`src/rtl/sdram_init_monitor_if.sv`:
```
// SDRAM command bus as seen on the device pins: the controller drives it and
// the init monitor observes it.
interface sdram_init_monitor_if;
    logic [3:0]  cmd;   // {cs_n, ras_n, cas_n, we_n}
    logic [11:0] addr;
    logic [1:0]  bank;

    modport master (output cmd, addr, bank);
    modport slave  (input  cmd, addr, bank);
endinterface

```
`src/rtl/sdram_init_monitor.sv`:
```
// Device-side checker for the SDRAM power-up/initialisation protocol: power-up wait,
// PRECHARGE ALL, N_REF auto-refreshes, LOAD MODE; flags the first violation seen.
module sdram_init_monitor #(
    parameter int T_POWERUP = 10000,
    parameter int T_RP      = 2,
    parameter int T_RFC     = 7,
    parameter int T_MRD     = 2,
    parameter int N_REF     = 2
) (
    input  logic                 clk,
    input  logic                 rst,
    sdram_init_monitor_if.slave  bus,
    output logic                 init_done,
    output logic                 init_err,
    output logic [2:0]           err_code,
    output logic [11:0]          mode_reg,
    output logic [3:0]           ref_cnt
);

    typedef enum logic [2:0] {PWR, TRP, TRFC, TMRD, DONE, ERR} state_t;
    typedef enum logic [2:0] {C_DESEL, C_NOP, C_PRE, C_REF, C_MRS, C_OTHER} cmd_t;

    // The timer holds (cycles since entry - 1) at each edge, so a command at
    // the T-th edge after entry is legal once timer >= T-1.
    localparam logic [15:0] PWR_LIM = 16'(T_POWERUP - 1);
    localparam logic [15:0] RP_LIM  = 16'(T_RP - 1);
    localparam logic [15:0] RFC_LIM = 16'(T_RFC - 1);
    localparam logic [15:0] MRD_LIM = 16'(T_MRD - 1);

    state_t      state, state_nx;
    cmd_t        cmd_dec;
    logic [15:0] timer;
    logic        active;
    logic        timer_clr;
    logic        err_set;
    logic [2:0]  code_nx;
    logic        ref_inc;
    logic        mode_cap;
    logic        cl_ok, bl_ok;
    logic        unused_bank;

    function automatic logic [15:0] sat_inc16(input logic [15:0] v);
        return (v == 16'hFFFF) ? v : v + 16'd1;
    endfunction

    function automatic logic [3:0] sat_inc4(input logic [3:0] v);
        return (v == 4'hF) ? v : v + 4'd1;
    endfunction

    assign unused_bank = ^bus.bank;

    always_comb begin
        cmd_dec = C_OTHER;
        if (bus.cmd[3])              cmd_dec = C_DESEL;
        else if (bus.cmd == 4'b0111) cmd_dec = C_NOP;
        else if (bus.cmd == 4'b0010) cmd_dec = C_PRE;
        else if (bus.cmd == 4'b0001) cmd_dec = C_REF;
        else if (bus.cmd == 4'b0000) cmd_dec = C_MRS;
    end

    assign active = (cmd_dec != C_DESEL) && (cmd_dec != C_NOP);
    assign cl_ok  = (bus.addr[6:4] == 3'b010) || (bus.addr[6:4] == 3'b011);
    assign bl_ok  = (bus.addr[2] == 1'b0) || (bus.addr[2:0] == 3'b111);

    always_ff @(posedge clk) begin
        if (rst) state <= PWR;
        else     state <= state_nx;
    end

    always_comb begin
        state_nx  = state;
        timer_clr = 1'b0;
        err_set   = 1'b0;
        code_nx   = 3'd0;
        ref_inc   = 1'b0;
        mode_cap  = 1'b0;
        case (state)
            PWR: if (active) begin
                if (timer < PWR_LIM) begin
                    err_set = 1'b1; code_nx = 3'd1;
                end else if (cmd_dec == C_PRE && bus.addr[10]) begin
                    state_nx = TRP; timer_clr = 1'b1;
                end else if (cmd_dec == C_PRE) begin
                    err_set = 1'b1; code_nx = 3'd2;
                end else begin
                    err_set = 1'b1; code_nx = 3'd4;
                end
            end
            TRP: if (active) begin
                if (timer < RP_LIM) begin
                    err_set = 1'b1; code_nx = 3'd3;
                end else if (cmd_dec == C_REF) begin
                    state_nx = TRFC; timer_clr = 1'b1; ref_inc = 1'b1;
                end else begin
                    err_set = 1'b1; code_nx = 3'd4;
                end
            end
            TRFC: if (active) begin
                if (timer < RFC_LIM) begin
                    err_set = 1'b1; code_nx = 3'd3;
                end else if (cmd_dec == C_REF) begin
                    state_nx = TRFC; timer_clr = 1'b1; ref_inc = 1'b1;
                end else if (cmd_dec == C_MRS && int'(ref_cnt) >= N_REF) begin
                    mode_cap = 1'b1;
                    if (!cl_ok) begin
                        err_set = 1'b1; code_nx = 3'd5;
                    end else if (!bl_ok) begin
                        err_set = 1'b1; code_nx = 3'd6;
                    end else begin
                        state_nx = TMRD; timer_clr = 1'b1;
                    end
                end else begin
                    err_set = 1'b1; code_nx = 3'd4;
                end
            end
            TMRD: begin
                if (timer < MRD_LIM) begin
                    if (active) begin
                        err_set = 1'b1; code_nx = 3'd3;
                    end
                end else begin
                    state_nx = DONE;
                end
            end
            default: ;
        endcase
        if (err_set) state_nx = ERR;
    end

    always_ff @(posedge clk) begin
        if (rst) begin
            timer     <= 16'd0;
            init_done <= 1'b0;
            init_err  <= 1'b0;
            err_code  <= 3'd0;
            mode_reg  <= 12'd0;
            ref_cnt   <= 4'd0;
        end else begin
            if (timer_clr)
                timer <= 16'd0;
            else if (state == PWR || state == TRP || state == TRFC || state == TMRD)
                timer <= sat_inc16(timer);
            if (ref_inc)  ref_cnt  <= sat_inc4(ref_cnt);
            if (mode_cap) mode_reg <= bus.addr;
            if (err_set) begin
                init_err <= 1'b1;
                err_code <= code_nx;
            end
            if (state == TMRD && state_nx == DONE) init_done <= 1'b1;
        end
    end

endmodule
```
`src/flat_wrapper.sv`:
```
// flat-port wrapper written by rule: the top's interface ports become plain ports
module sdram_init_monitor_flat 
#(
    parameter int T_POWERUP = 10000,
    parameter int T_RP      = 2,
    parameter int T_RFC     = 7,
    parameter int T_MRD     = 2,
    parameter int N_REF     = 2
)
  (clk, rst, init_done, init_err, err_code, mode_reg, ref_cnt, bus_cmd, bus_addr, bus_bank);
  sdram_init_monitor_if bus_i ();
  input  logic clk;
  input  logic rst;
  output logic init_done;
  output logic init_err;
  output logic [2:0] err_code;
  output logic [11:0] mode_reg;
  output logic [3:0] ref_cnt;
  input wire logic [$bits(bus_i.cmd)-1:0] bus_cmd;
  input wire logic [$bits(bus_i.addr)-1:0] bus_addr;
  input wire logic [$bits(bus_i.bank)-1:0] bus_bank;
  assign bus_i.cmd = bus_cmd;
  assign bus_i.addr = bus_addr;
  assign bus_i.bank = bus_bank;
  sdram_init_monitor #(.T_POWERUP(T_POWERUP), .T_RP(T_RP), .T_RFC(T_RFC), .T_MRD(T_MRD), .N_REF(N_REF)) u_core (.clk(clk), .rst(rst), .bus(bus_i), .init_done(init_done), .init_err(init_err), .err_code(err_code), .mode_reg(mode_reg), .ref_cnt(ref_cnt));
endmodule
```
`config.mk`:
```
export PLATFORM = asap7
export DESIGN_NAME = sdram_init_monitor_flat
export DESIGN_NICKNAME = d
export VERILOG_FILES = /design/src/rtl/sdram_init_monitor_if.sv /design/src/rtl/sdram_init_monitor.sv /design/src/flat_wrapper.sv
export SDC_FILE = /design/constraint.sdc
export NUM_CORES = 1
export LEC_CHECK = 0
export BUFFER_PORTS_ARGS = -buffer_cell BUFx2_ASAP7_75t_R
export CORE_MARGIN = 1
export CORE_UTILIZATION = 53
export CORNER = WC
export CTS_BUF_LIST = BUFx8_ASAP7_75t_R
export DETAILED_ROUTE_END_ITERATION = 16
export GPL_TIMING_DRIVEN = 0
export PLACE_DENSITY = 0.87
export SYNTH_ARGS = -nofsm -noshare
export SYNTH_HDL_FRONTEND = slang
export SYNTH_SLANG_ARGS = --single-unit
```
`constraint.sdc`:
```
# times in ps, capacitances in fF
create_clock -name clk -period 470 [get_ports clk]
set_input_delay 23.5 -clock clk [delete_from_list [all_inputs] [get_ports clk]]
set_output_delay 23.5 -clock clk [all_outputs]
set_load 1 [all_outputs]
```
== After elaboration in Yosys (flattened, before gate mapping) ==
Cells that the tools add are included.

* Reduce and logical (&&, ||, !) cells: 15
* Bitwise logic cells: 3
* Magnitude comparators: 4
* Equality and inequality tests: 16
* Muxes and demuxes: 72
* Add/sub/neg operators: 2

{| class="wikitable"
|+ Operator list
! kind !! number
|-
| two-way mux 3 bit || 32
|-
| two-way mux 1 bit || 34
|-
| case mux 3 bit (4 select lines) || 2
|-
| == test 3 x 2 -> 1 bit, second input constant || 6
|-
| adder 16 x 1 -> 16 bit, second input constant || 1
|-
| == test 16 bit, second input constant || 1
|-
| less-than comparator 16 x 1 -> 1 bit, second input constant || 1
|-
| less-than comparator 16 x 14 -> 1 bit, second input constant || 1
|-
| less-than comparator 16 x 3 -> 1 bit, second input constant || 1
|-
| == test 3 bit, second input constant || 3
|-
| logical OR 1 bit || 5
|-
| adder 4 x 1 -> 4 bit, second input constant || 1
|-
| == test 4 x 1 -> 1 bit, second input constant || 1
|-
| == test 4 x 2 -> 1 bit, second input constant || 1
|-
| == test 4 x 3 -> 1 bit, second input constant || 1
|-
| == test 4 bit, second input constant || 1
|-
| >= comparator 4 x 2 -> 1 bit, second input constant || 1
|-
| logical AND 1 bit || 4
|-
| zero test 4 bit || 1
|-
| case mux 1 bit (4 select lines) || 1
|-
| AND reduction 2 bit || 2
|-
| == test 3 x 1 -> 1 bit, second input constant || 1
|-
| zero test 3 bit || 1
|-
| inequality test 3 x 1 -> 1 bit, second input constant || 1
|-
| 6 further kinds || 8
|}

* Logic and storage cells: 119
* Output and inout port bits: 21
* Bits in registers: 40
* Bits of input ports: 20

== Longest topological paths before layout ==
Gate-level depths: netlist of the first run.

* Depth after elaboration: 16
* Gate-level depth with buffers: 9
* Mapped depth without buffers: 7

== Least setup slack after synthesis of the first run ==
No wires, ideal clock.

* Path kind: register to register
* Start: register u_core.timer[3]
* End: register u_core.timer[9]
* Stages on the path, launching flop included: 8
* Path slack: -14.6 ps
* Data required time: 442.5 ps
* Library setup time: 27.5 ps
* Arrival: 457.1 ps
* Period minus slack after synthesis: 484.6 ps
* Path through: DFFHQNx1 OR4x1 OR4x1 OAI21x1 OR3x1 OR2x2 XOR2x1 AND2x4

* Cells in the longest elaborated chain, start to end: 5
* Elaborated cells on any way between the ends: 15

{| class="wikitable"
|+ Ends and longest elaborated chain
! element !! RTL line !! text
|-
| start: declaration || sdram_init_monitor.sv:32 || <nowiki>logic [15:0] timer;</nowiki>
|-
| start signal: assignment || sdram_init_monitor.sv:142 || <nowiki>timer <= sat_inc16(timer);</nowiki>
|-
| less-than comparator 16 x 3 -> 1 bit, or another cell as far along || sdram_init_monitor.sv:99 || <nowiki>if (timer < RFC_LIM) begin</nowiki>
|-
| two-way mux 1 bit, on equally long branches || sdram_init_monitor.sv:99, sdram_init_monitor.sv:90, sdram_init_monitor.sv:79 ||
|-
| two-way mux 1 bit, on equally long branches || sdram_init_monitor.sv:98, sdram_init_monitor.sv:89, sdram_init_monitor.sv:78 ||
|-
| case mux 1 bit (3 select lines) || sdram_init_monitor.sv:77 || <nowiki>case (state)</nowiki>
|-
| OR reduction 2 bit (no source line) || - ||
|}

Several ways; a longest one is shown, not always the timed one.
A chain may end at the register's enable or synchronous reset.

== Worst setup path in the final report of the first run ==
* Start: register u_core.timer[9]
* End: register u_core.err_code[0]

* Cells in the longest elaborated chain, start to end: 4
* Elaborated cells on any way between the ends: 19

{| class="wikitable"
|+ Ends and longest elaborated chain
! element !! RTL line !! text
|-
| less-than comparator 16 x 3 -> 1 bit, or another cell as far along || sdram_init_monitor.sv:99 ||
|-
| two-way mux 3 bit, or another cell as far along || sdram_init_monitor.sv:99 ||
|-
| two-way mux 3 bit, or another cell as far along || sdram_init_monitor.sv:98 || <nowiki>TRFC: if (active) begin</nowiki>
|-
| case mux 3 bit (4 select lines) / case mux 1 bit (4 select lines) (equally long branches) || sdram_init_monitor.sv:77 ||
|-
| end signal: assignment || sdram_init_monitor.sv:147 || <nowiki>err_code <= code_nx;</nowiki>
|-
| end: declaration || sdram_init_monitor.sv:15 || <nowiki>output logic [2:0] err_code,</nowiki>
|}

Several ways; a longest one is shown, not always the timed one.

==> metrics.txt, run 1 <==
diodes inserted=0; effective utilization at floorplan=54.9%; core area=62.6 um2; vias in the first global route=2434; Root Buffer Master=BUFx8; Seq/Total Area, Yosys=33.9%; fin. max-slew vios=0; final hold vios=0; wire per inst=1.56 um; RSZ-0062 raised after global routing=true; Setup Crit Path Kind=reg2reg; Clock Pin Slew Worst Setup and Hold Paths=23 ps; Routed WL=641 um; worst path arrival time=~500 ps; I/O Pins=41; CP endpoint kind=flop; most common cell after layout, fill and taps aside=BUFx2; Peak Freq=2.16 GHz; DRC errors left=0; Crit Path Max Fanout=6; cell area after synthesis=34.4 um2; minimum clock period after layout=462 ps; ANT nets after route=0; gr usage total=7.85%; DRT iter0 DRCs=24; syn nets=293; Rows=29; most frequent cells in the layout=80 x BUFx2, 40 x DFFHQNx1, 34 x INVx1; Port Buffers=36; H-tree levels=2; Multi-input gate area=19.2 um2; clock latency on the worst-skew pair=around 68 ps; crit share post-route=98.3%; Seq cells post-synth=40; Via density=6.35; synthesized area per cell=0.126 um2; final cell count without fillers=411; Setup WS pre-CTS=-46.9 ps; maximum VDD drop=1.37 mV; startpoint types=flop; max reg flops=16; power per standard cell area=4460 mW/mm2; status=finished clean; Cell variety after synth=37; Least-Margin Pin Slew=72.7 ps; deepest clock path buffer count=2; die width=~10 um; leak pwr=634 nW; GPL Wtd Cong=0.539; Filler Cell Count=294; max cap viols=0; CTS tree=done; CTS Sinks=40; final worst slack=7.85 ps; min-delay worst type=in2reg; Overflow after GRT=0; largest net degree at the start of global routing=12; vias after detailed routing=2610; Die Area=a little over 100 um2; area growth from synthesis to layout=24.0%; worst-case hold slack=roughly 18 ps; TritonCTS Buffers=5; Die Height=roughly 10 um; hpwl dp=about 450 um; register area=11.7 um2; required time of the critical path=522 ps; first-pass GRT wire length=1.03 mm; layout cell share with drive strength beyond 1=roughly 46%; Pre-Repair DR Iteration Count=3; Setup violations, final=0; relative slew slack=77.3%; skew final=3.20 ps; Yosys warning total=1; net count reported at finish=373; Cells after Synth=273; dpl cells=around 370
[routing by layer]
| layer | vias up | routed length (um) | global-route usage [%] |
|---|---|---|---|
| M1 | 1076 | - | - |
| M2 | 1370 | 235 | 16.8 |
| M3 | 128 | 322 | 15.8 |
| M4 | 36 | 53 | 2.49 |
| M5 | 0 | 30 | 3.19 |
| M6 | 0 | 0 | 0 |
| M7 | - | 0 | 0 |
[where the power goes]
part           internal [mW]  switching, mW
Combinational         0.0247         0.0231
Sequential            0.0850        0.00199
Clock                 0.0291         0.0257
Total                  0.139         0.0508
[logic make-up (layout without fill, tap and decap cells)]
family | Yosys count | after routing | synth area share (%)
AOI/OAI and AO/OA | 50 | 50 | 17.8
xor gates and xnor gates | 4 | 4 | 1.95
buffers and inverters | 57 | 137 | 10.6
DFF | 40 | 40 | 33.9
and+or+nand+nor | 122 | 122 | 35.7
[critical path: stages, from the launching register on]
cell and delay (ps):
DFFHQNx1 87, BUFx3 38, OR3x1 53, NOR2x1 23, AO31x2 48, AO221x1 55, AO31x2 48, AO21x1 31
OA211x2 37, BUFx3 24
[path summary, 6_finish.rpt]
| path | startpoint | endpoint | slack, ps | cells past startpoint |
|---|---|---|---|---|
| setup / recovery | u_core.timer[9]$_SDFFE_PP0P_ | u_core.err_code[0]$_SDFFE_PP0P_ | 8 | 9 |
| hold / removal | rst | u_core.err_code[2]$_SDFFE_PP0P_ | 18 | 4 |
| setup reg to reg | u_core.timer[9]$_SDFFE_PP0P_ | u_core.err_code[0]$_SDFFE_PP0P_ | 8 | 9 |
| hold reg to reg | u_core.init_done$_SDFFE_PP0P_ | u_core.init_done$_SDFFE_PP0P_ | 79 | 1 |
[synthesized netlist by cell type, drive strengths merged]
| master | number | area (um2) |
|---|---|---|
| BUF | 23 | 2.13 |
| AND5 | 2 | 0.408 |
| INV | 34 | 1.50 |
| OA21 | 10 | 1.02 |
| AOI211 | 3 | 0.525 |
| AND4 | 11 | 1.14 |
| OR2 | 12 | 1.08 |
| DFFHQN | 40 | 11.7 |
| OAI21 | 7 | 0.816 |
| XOR2 | 4 | 0.671 |
| OAI22 | 2 | 0.292 |
| AO32 | 1 | 0.117 |
| AOI21 | 4 | 0.467 |
| OR3 | 15 | 1.31 |
| AND2 | 6 | 0.758 |
| AO221 | 1 | 0.146 |
| NOR3 | 1 | 0.160 |
| OA211 | 13 | 1.52 |
| NOR2 | 10 | 0.875 |
| OR4 | 8 | 0.860 |
| AND3 | 25 | 2.77 |
| AO21 | 6 | 0.525 |
| NAND2 | 32 | 2.92 |
| AO31 | 3 | 0.700 |
[final cells by class]
type / count / share of cell area (%)
buffer: 23 / 4.99
clock buffer: 5 / 2.05
clock inverter: 2 / 0.239
inverter: 34 / 3.52
multi-input combinational: 176 / 45.0
sequential: 40 / 27.4
tap: 58 / 3.97
timing repair buffer: 73 / 12.9
[through the flow]
step	cell area (um2)	util [%]	total power [mW]	TNS (ps)
global placement	38.7	61.8	0.131	-688
detailed placement	38.7	61.8	0.131	-756
floorplan	34.4	-	0.124	-66.9
CTS	41.5	66.3	0.186	0
global route	42.6	68.1	0.195	-14.5
finish	42.6	68.1	0.190	0
[what timing repair did]
| item | CTS | global route |
|---|---|---|
| resized for setup | 2 | 3 |
| hold buffers | 2 | 0 |
| hold endpoints to repair | 4 | 0 |
| setup buffers | 22 | 13 |
| setup endpoints to repair | 29 | 18 |
| gates cloned | 0 | 0 |
| pin swaps | 5 | 13 |
Power figures use the tool's default switching activity.
==> inputs of run 2 (changes only) <==
- ABC_AREA: not set -> 1
- CORE_UTILIZATION: 53 -> 54
- PLACE_DENSITY: 0.87 -> 0.88
==> metrics.txt, run 2 <==
status=finished clean; post-layout util=65.8% (-2.3 points); Reg2Reg Setup Slack=16 ps (+8 ps); Peak Freq=2.20 GHz (+1.9%); I/O Pins=41 (unchanged); Commonest cells post-synth=58 x INVx1, 45 x NAND2x1, 40 x DFFHQNx1, 36 x NOR2x1, 25 x AOI21x1; net count reported at finish=426 (+14%); vias after detailed routing=2745 (+5.2%); Reg2Reg Launch Point=u_core.timer[1]$_SDFFE_PP0P_; Overflow after GRT=0 (unchanged); Setup violations, final=0 (unchanged); TritonCTS Buffers=5 (unchanged); gr usage total=7.60% (-0.25 points); top-count cell post-synth=INVx1; Pre-Repair DR Iteration Count=3 (unchanged); CP Cell Sequence=BUFx3 -> INVx2 -> NAND2x1 -> NAND2x1 -> NOR2x1 -> AND2x4 -> NOR2x2 -> AND2x4 -> BUFx12f -> NAND2x1 -> OA211x2 -> BUFx3; DRC errors left=0 (unchanged); Die Height=10.6 um (+5.7%); most common cell after layout, fill and taps aside=INVx1; layout cell share with drive strength beyond 1=37.9% (-8.5 points); Clock Pin Slew Worst Setup and Hold Paths=23 ps (about the same); area growth from synthesis to layout=17.7%; worst path bufs/invs=4 (+2); most used cell, CP=NAND2x1; Root Buffer Master=BUFx8; cell taking the most area after synthesis=DFFHQNx1; CTS Sinks=40 (unchanged); maximum VDD drop=1.55 mV (+13%); Cell variety after synth=33 (-11%); xor/xnor cell area share of the yosys netlist=2.39% (+0.44 points); DRT iter0 DRCs=39 (+63%); minimum clock period after layout=454 ps (-8.47 ps); Synth top area share=29.0% (-4.9 points); r2r endpoint=u_core.mode_reg[4]$_SDFFE_PP0P_; Crit Path Max Fanout=10 (+4); Seq cells post-synth=40 (unchanged); first-pass GRT wire length=1.13 mm (+9.8%); required time of the critical path=535 ps (+13 ps); diodes inserted=0 (unchanged); H-tree levels=2 (unchanged); M4 GRT Util=2.18% (-0.31 points); worst path arrival time=518 ps (+4 ps); setup TNS=0 ps (unchanged); Via density=5.87 (-7.6%); Hold EP=u_core.err_code[1]$_SDFFE_PP0P_; vias in the first global route=2778 (+14%); Setup Crit Path Kind=reg2reg; post-synthesis compound-gate area fraction=20.7% (+2.9 points); CTS tree=done; Yosys warning total=1 (unchanged); top cells by area, synth=DFFHQNx1 29%, NAND2x1 9.8%, NOR2x1 7.8%; die width=10.6 um (+5.7%); Routed WL=659 um (+2.8%); largest family of logic cells by synthesized area=simple AND/OR/NAND/NOR gates; largest net degree at the start of global routing=13 (+1); max cap viols=0 (unchanged); hpwl dp=524 um (+17%); post-synthesis simple-gate area fraction=34.7% (-1.0 points); Port Buffers=38 (+5.6%); fin. max-slew vios=0 (unchanged); M3 Track Usage GR=17.1% (+1.3 points); GRT Max-Usage Layer=M3; critical path's top delay family=simple AND/OR/NAND/NOR gates; power per standard cell area=4440 mW/mm2 (-0.42%); CP max stage delay=97 ps (+10 ps); crit share post-route=96.5% (-1.8 points); GPL Wtd Cong=0.570 (+5.7%); clock latency on the worst-skew pair=68 ps (about the same); cell area after synthesis=40.2 um2 (+17%); worst-case reg-to-reg path depth=12 (+3); relative slew slack=67.7% (-9.6 points); deepest clock path buffer count=2 (unchanged); M2 usage=14.6% (-2.2 points); skew final=3.33 ps (+0.133 ps); Least-Margin Pin Slew=103 ps (+30.7 ps); wire per inst=1.41 um (-9.7%); Die Area=113 um2 (+12%); Rows=31 (+6.9%); Seq/Total Area, Yosys=29.0% (-4.9 points); Cells after Synth=344 (+26%); Most used DFF post-synth=DFFHQNx1; final hold vios=0 (unchanged); min-delay worst type=in2reg; adder-cell share of the synthesized area=0% (unchanged); max reg flops=16 (unchanged); most frequent cells in the layout=57 x INVx1, 54 x BUFx2, 45 x NAND2x1; syn nets=364 (+24%); core area=71.9 um2 (+15%); synthesized area per cell=0.117 um2 (-7.2%); leak pwr=668 nW (+5.5%); Hold Crit Start=bus_addr[10]; RSZ-0062 raised after global routing=false; ANT nets after route=0 (unchanged); startpoint types=flop; Post-synth ARST share=0% (unchanged); CP endpoint kind=flop; hold depth=5 (+1); CP max-delay cell=DFFHQNx1; effective utilization at floorplan=55.9% (+1.0 points)
## run 2: cell count changes after synthesis, moves of 13 or more
| cell | previous run | this run |
|---|---|---|
| OR3x1 | 15 | 2 |
| NOR2x1 | 10 | 36 |
| AOI21x1 | 4 | 25 |
| AND2x2 | 2 | 18 |
| INVx1 | 33 | 58 |
| NAND2x1 | 30 | 45 |
## run 2: area by class of cell
| cell class | count | area, um2 |
|---|---|---|
| clock inverters | 2 | 0.146 |
| fillers | 375 | 24.6 |
| plain buffers | 22 | 2.46 |
| multi-input cells | 219 | 23.3 |
| clock buffers | 5 | 0.875 |
| flip-flops and latches | 40 | 11.7 |
| repair buffers | 55 | 4.21 |
| inverters | 63 | 2.86 |
| well taps | 62 | 1.81 |
## run 2: worst max path at each step
stage / cells past startpoint / startpoint / endpoint
2_1_floorplan: 10 / u_core.timer[0]$_SDFFE_PP0P_ / u_core.timer[3]$_SDFFE_PP0P_
3_3_place_gp: 10 / u_core.timer[0]$_SDFFE_PP0P_ / u_core.timer[3]$_SDFFE_PP0P_
3_5_place_dp: 10 / u_core.timer[0]$_SDFFE_PP0P_ / u_core.timer[3]$_SDFFE_PP0P_
4_1_cts: 10 / u_core.timer[0]$_SDFFE_PP0P_ / u_core.state[1]$_SDFF_PP0_
5_1_grt: 10 / u_core.timer[0]$_SDFFE_PP0P_ / u_core.ref_cnt[1]$_SDFFE_PP0P_
6_report: 12 / u_core.timer[1]$_SDFFE_PP0P_ / u_core.mode_reg[4]$_SDFFE_PP0P_
## run 2: kinds of logic after synthesis
logic type / after synthesis
compound gates: 74
xor+xnor: 6
buf+inv: 85
flops: 40
simple gates: 139
## run 2: power breakdown
part / internal [mW] / switching, mW / total, mW
combinational: 0.0277 / 0.0362 / 0.0644
clock: 0.0296 / 0.0268 / 0.0565
sequential: 0.0861 / 0.00325 / 0.0894
## run 2: per-layer routing
layer  wire length, um  part of all wire [%]
M2                 235                    36
M3                 348                    53
M4                  45                   6.8
M5                  30                   4.6
M6                   0                     0
M7                   0                     0
## run 2: per-stage QoR
step | hold WS (ps) | setup WS [ps] | std cells | area (um2) | total power [mW]
floorplan | 69.1 | 16.9 | 344 | 40.2 | 0.144
global placement | 78.9 | -26.5 | 444 | 44.8 | 0.151
detailed placement | 80.7 | -29.6 | 444 | 44.8 | 0.152
CTS | 29.9 | 6.51 | 460 | 46.5 | 0.209
global route | 34.7 | 0.0590 | 468 | 47.3 | 0.217
finish | 31.4 | 16.3 | 468 | 47.3 | 0.210
## run 2: what timing repair did
action / in CTS / in global routing
pin swaps: 1 / 7
endpoints found under the hold margin: 0 / 0
hold buffers: 0 / 0
setup buffers: 9 / 8
endpoints found under the setup margin: 3 / 15
gates resized for setup: 0 / 2
## run 2: worst reg2reg max path, delay by kind of cell (launching register included)
kind / cells / stage delay (ps)
simple gates: 7 / 182
flops: 1 / 97
buf+inv: 4 / 119
compound gates: 1 / 53
==> inputs of run 3 (changes only) <==
- BUFFER_PORTS_ARGS: -buffer_cell BUFx2_ASAP7_75t_R -> -buffer_cell BUFx4_ASAP7_75t_R
==> metrics.txt, run 3 (synthesized netlist as in run 2, its figures left out) <==
Overflow after GRT=0 (unchanged); Filler Cell Count=385 (+2.7%); Sw Pwr=66.1 uW (-0.33%); worst path arrival time=511 ps (-7 ps); H-tree levels=2 (unchanged); CTS Sinks=40 (unchanged); skew final=3.09 ps (-0.240 ps); Setup violations, final=0 (unchanged); worst-case reg-to-reg path depth=9 (-3); Least-Margin Pin Slew=104 ps (+0.134 ps); final worst slack=10.7 ps (-5.64 ps); hold depth=5 (unchanged); layout cell share with drive strength beyond 1=37.4% (-0.49 points); Setup Crit Path Kind=reg2reg; ANT nets after route=0 (unchanged); r2r endpoint=u_core.timer[2]$_SDFFE_PP0P_; Clock Pin Slew Worst Setup and Hold Paths=23 ps (about the same); Port Buffers=38 (unchanged); gr usage total=7.93% (+0.33 points); TritonCTS Buffers=5 (unchanged); Sw Ratio=31.3% (-0.23 points); first-pass GRT wire length=1.17 mm (+3.6%); diodes inserted=0 (unchanged); Routed WL=667 um (+1.2%); max reg flops=16 (unchanged); Via density=5.94 (+1.3%); Clk pwr share=26.8% (about the same); worst-case hold slack=38.9 ps (+7.56 ps); post-layout util=67.2% (+1.3 points); DR WL M4=40 um (-11%); setup TNS=0 ps (unchanged); Die Height=10.6 um (unchanged); leak pwr=714 nW (+6.9%); CTS tree=done; wire per inst=1.43 um (+1.2%); clock latency on the worst-skew pair=68 ps (about the same); Root Buffer Master=BUFx8; Int Power=144 uW (+0.70%); DRC errors left=0 (unchanged); deepest clock path buffer count=2 (unchanged); Peak Freq=2.18 GHz (-1.2%); area growth from synthesis to layout=20.1%; I/O Pins=41 (unchanged); final cell count without fillers=468 (unchanged); core area=71.9 um2 (unchanged); CP endpoint kind=flop; Reg2Reg Setup Slack=11 ps (-6 ps); net count reported at finish=425 (-0.23%); most common cell after layout, fill and taps aside=INVx1; max cap viols=0 (unchanged); Rows=31 (unchanged); vias after detailed routing=2780 (+1.3%); required time of the critical path=522 ps (-13 ps); relative slew slack=67.6% (about the same); GPL Wtd Cong=0.574 (+0.70%); Crit Path Max Fanout=10 (unchanged); most frequent cells in the layout=59 x INVx1, 45 x NAND2x1, 40 x DFFHQNx1; crit share post-route=97.7% (+1.2 points); Post-CTS Hold Fix Bufs=0 (unchanged); Seq pwr share=42.2% (-0.3 points); die width=10.6 um (unchanged); M2 wire length=237 um (+0.85%); Hold EP=u_core.err_code[1]$_SDFFE_PP0P_; Pre-Repair DR Iteration Count=3 (unchanged); min-delay worst type=in2reg; final hold vios=0 (unchanged); M3 WL post-DR=362 um (+4.0%); dpl cells=444 (unchanged); DRT iter0 DRCs=38 (-2.6%); combinational share of power=31.0% (+0.4 points); startpoint types=flop; PnR Total Power=211 uW (+0.39%); Reg2Reg Launch Point=u_core.timer[4]$_SDFFE_PP0P_; vias in the first global route=2862 (+3.0%); fin. max-slew vios=0 (unchanged); hpwl dp=531 um (+1.5%); Placed Area=45.9 um2 (+2.5%); effective utilization at floorplan=55.9% (unchanged); worst setup path start=u_core.timer[4]$_SDFFE_PP0P_; status=finished clean; Die Area=113 um2 (unchanged); largest net degree at the start of global routing=13 (unchanged); Setup WS pre-CTS=-30.8 ps (-1.21 ps); Final Cell Area=48.3 um2 (+2.0%); power per standard cell area=4370 mW/mm2 (-1.6%); minimum clock period after layout=459 ps (+5.64 ps); maximum VDD drop=1.59 mV (+2.5%); Hold Crit Start=bus_addr[10]
[run 3: repair_timing]
| action | CTS | global route |
|---|---|---|
| setup buffers | 8 | 8 |
| pin swaps | 1 | 4 |
| endpoints found under the hold margin | 0 | 0 |
| gates resized for setup | 0 | 1 |
| endpoints found under the setup margin | 4 | 12 |
[run 3: routing by layer]
metal | up-vias | GRT usage, % | part of all wire, %
M3 | 85 | 18.1 | 54
M1 | 1181 | - | -
M6 | 0 | 0 | 0
M7 | - | 0 | 0
M4 | 36 | 2.43 | 6.0
M5 | 0 | 2.53 | 4.0
M2 | 1478 | 15.0 | 36
[run 3: worst max path at each step]
stage | end | slack, ps | cells past startpoint
detailed placement | u_core.timer[3]$_SDFFE_PP0P_ | -31 | 10
CTS | u_core.mode_reg[8]$_SDFFE_PP0P_ | 4 | 12
global placement | u_core.timer[3]$_SDFFE_PP0P_ | -26 | 10
floorplan | u_core.timer[3]$_SDFFE_PP0P_ | 17 | 10
finish | u_core.timer[2]$_SDFFE_PP0P_ | 11 | 9
global route | u_core.state[1]$_SDFF_PP0_ | -2 | 10
[run 3: area by class of cell]
| class | instances | area (um2) | share of cell area [%] |
|---|---|---|---|
| clock buffer | 5 | 0.875 | 1.81 |
| inverter | 63 | 2.84 | 5.89 |
| tap | 62 | 1.81 | 3.75 |
| sequential | 40 | 11.7 | 24.2 |
| timing repair buffer | 54 | 5.16 | 10.7 |
| buffer | 22 | 2.46 | 5.10 |
| clock inverter | 3 | 0.175 | 0.362 |
| multi-input combinational | 219 | 23.3 | 48.2 |
[run 3: power groups by stage]
stage	logic, mW	registers, mW	clock network [mW]
after floorplan	0.0513	0.0924	0
after global placement	0.0606	0.0927	0
after detailed placement	0.0614	0.0928	0
after CTS	0.0648	0.0892	0.0572
after global routing	0.0687	0.0894	0.0597
final	0.0654	0.0891	0.0566
[run 3: critical path, cell delays in order (launching register included)]
cell,delay (ps)
DFFHQNx1,103
INVx1,36
AND3x1,51
AND3x4,51
NAND3x2,26
OAI21x1,45
INVx3,34
BUFx12f,38
AO21x2,43
NOR2x2,14
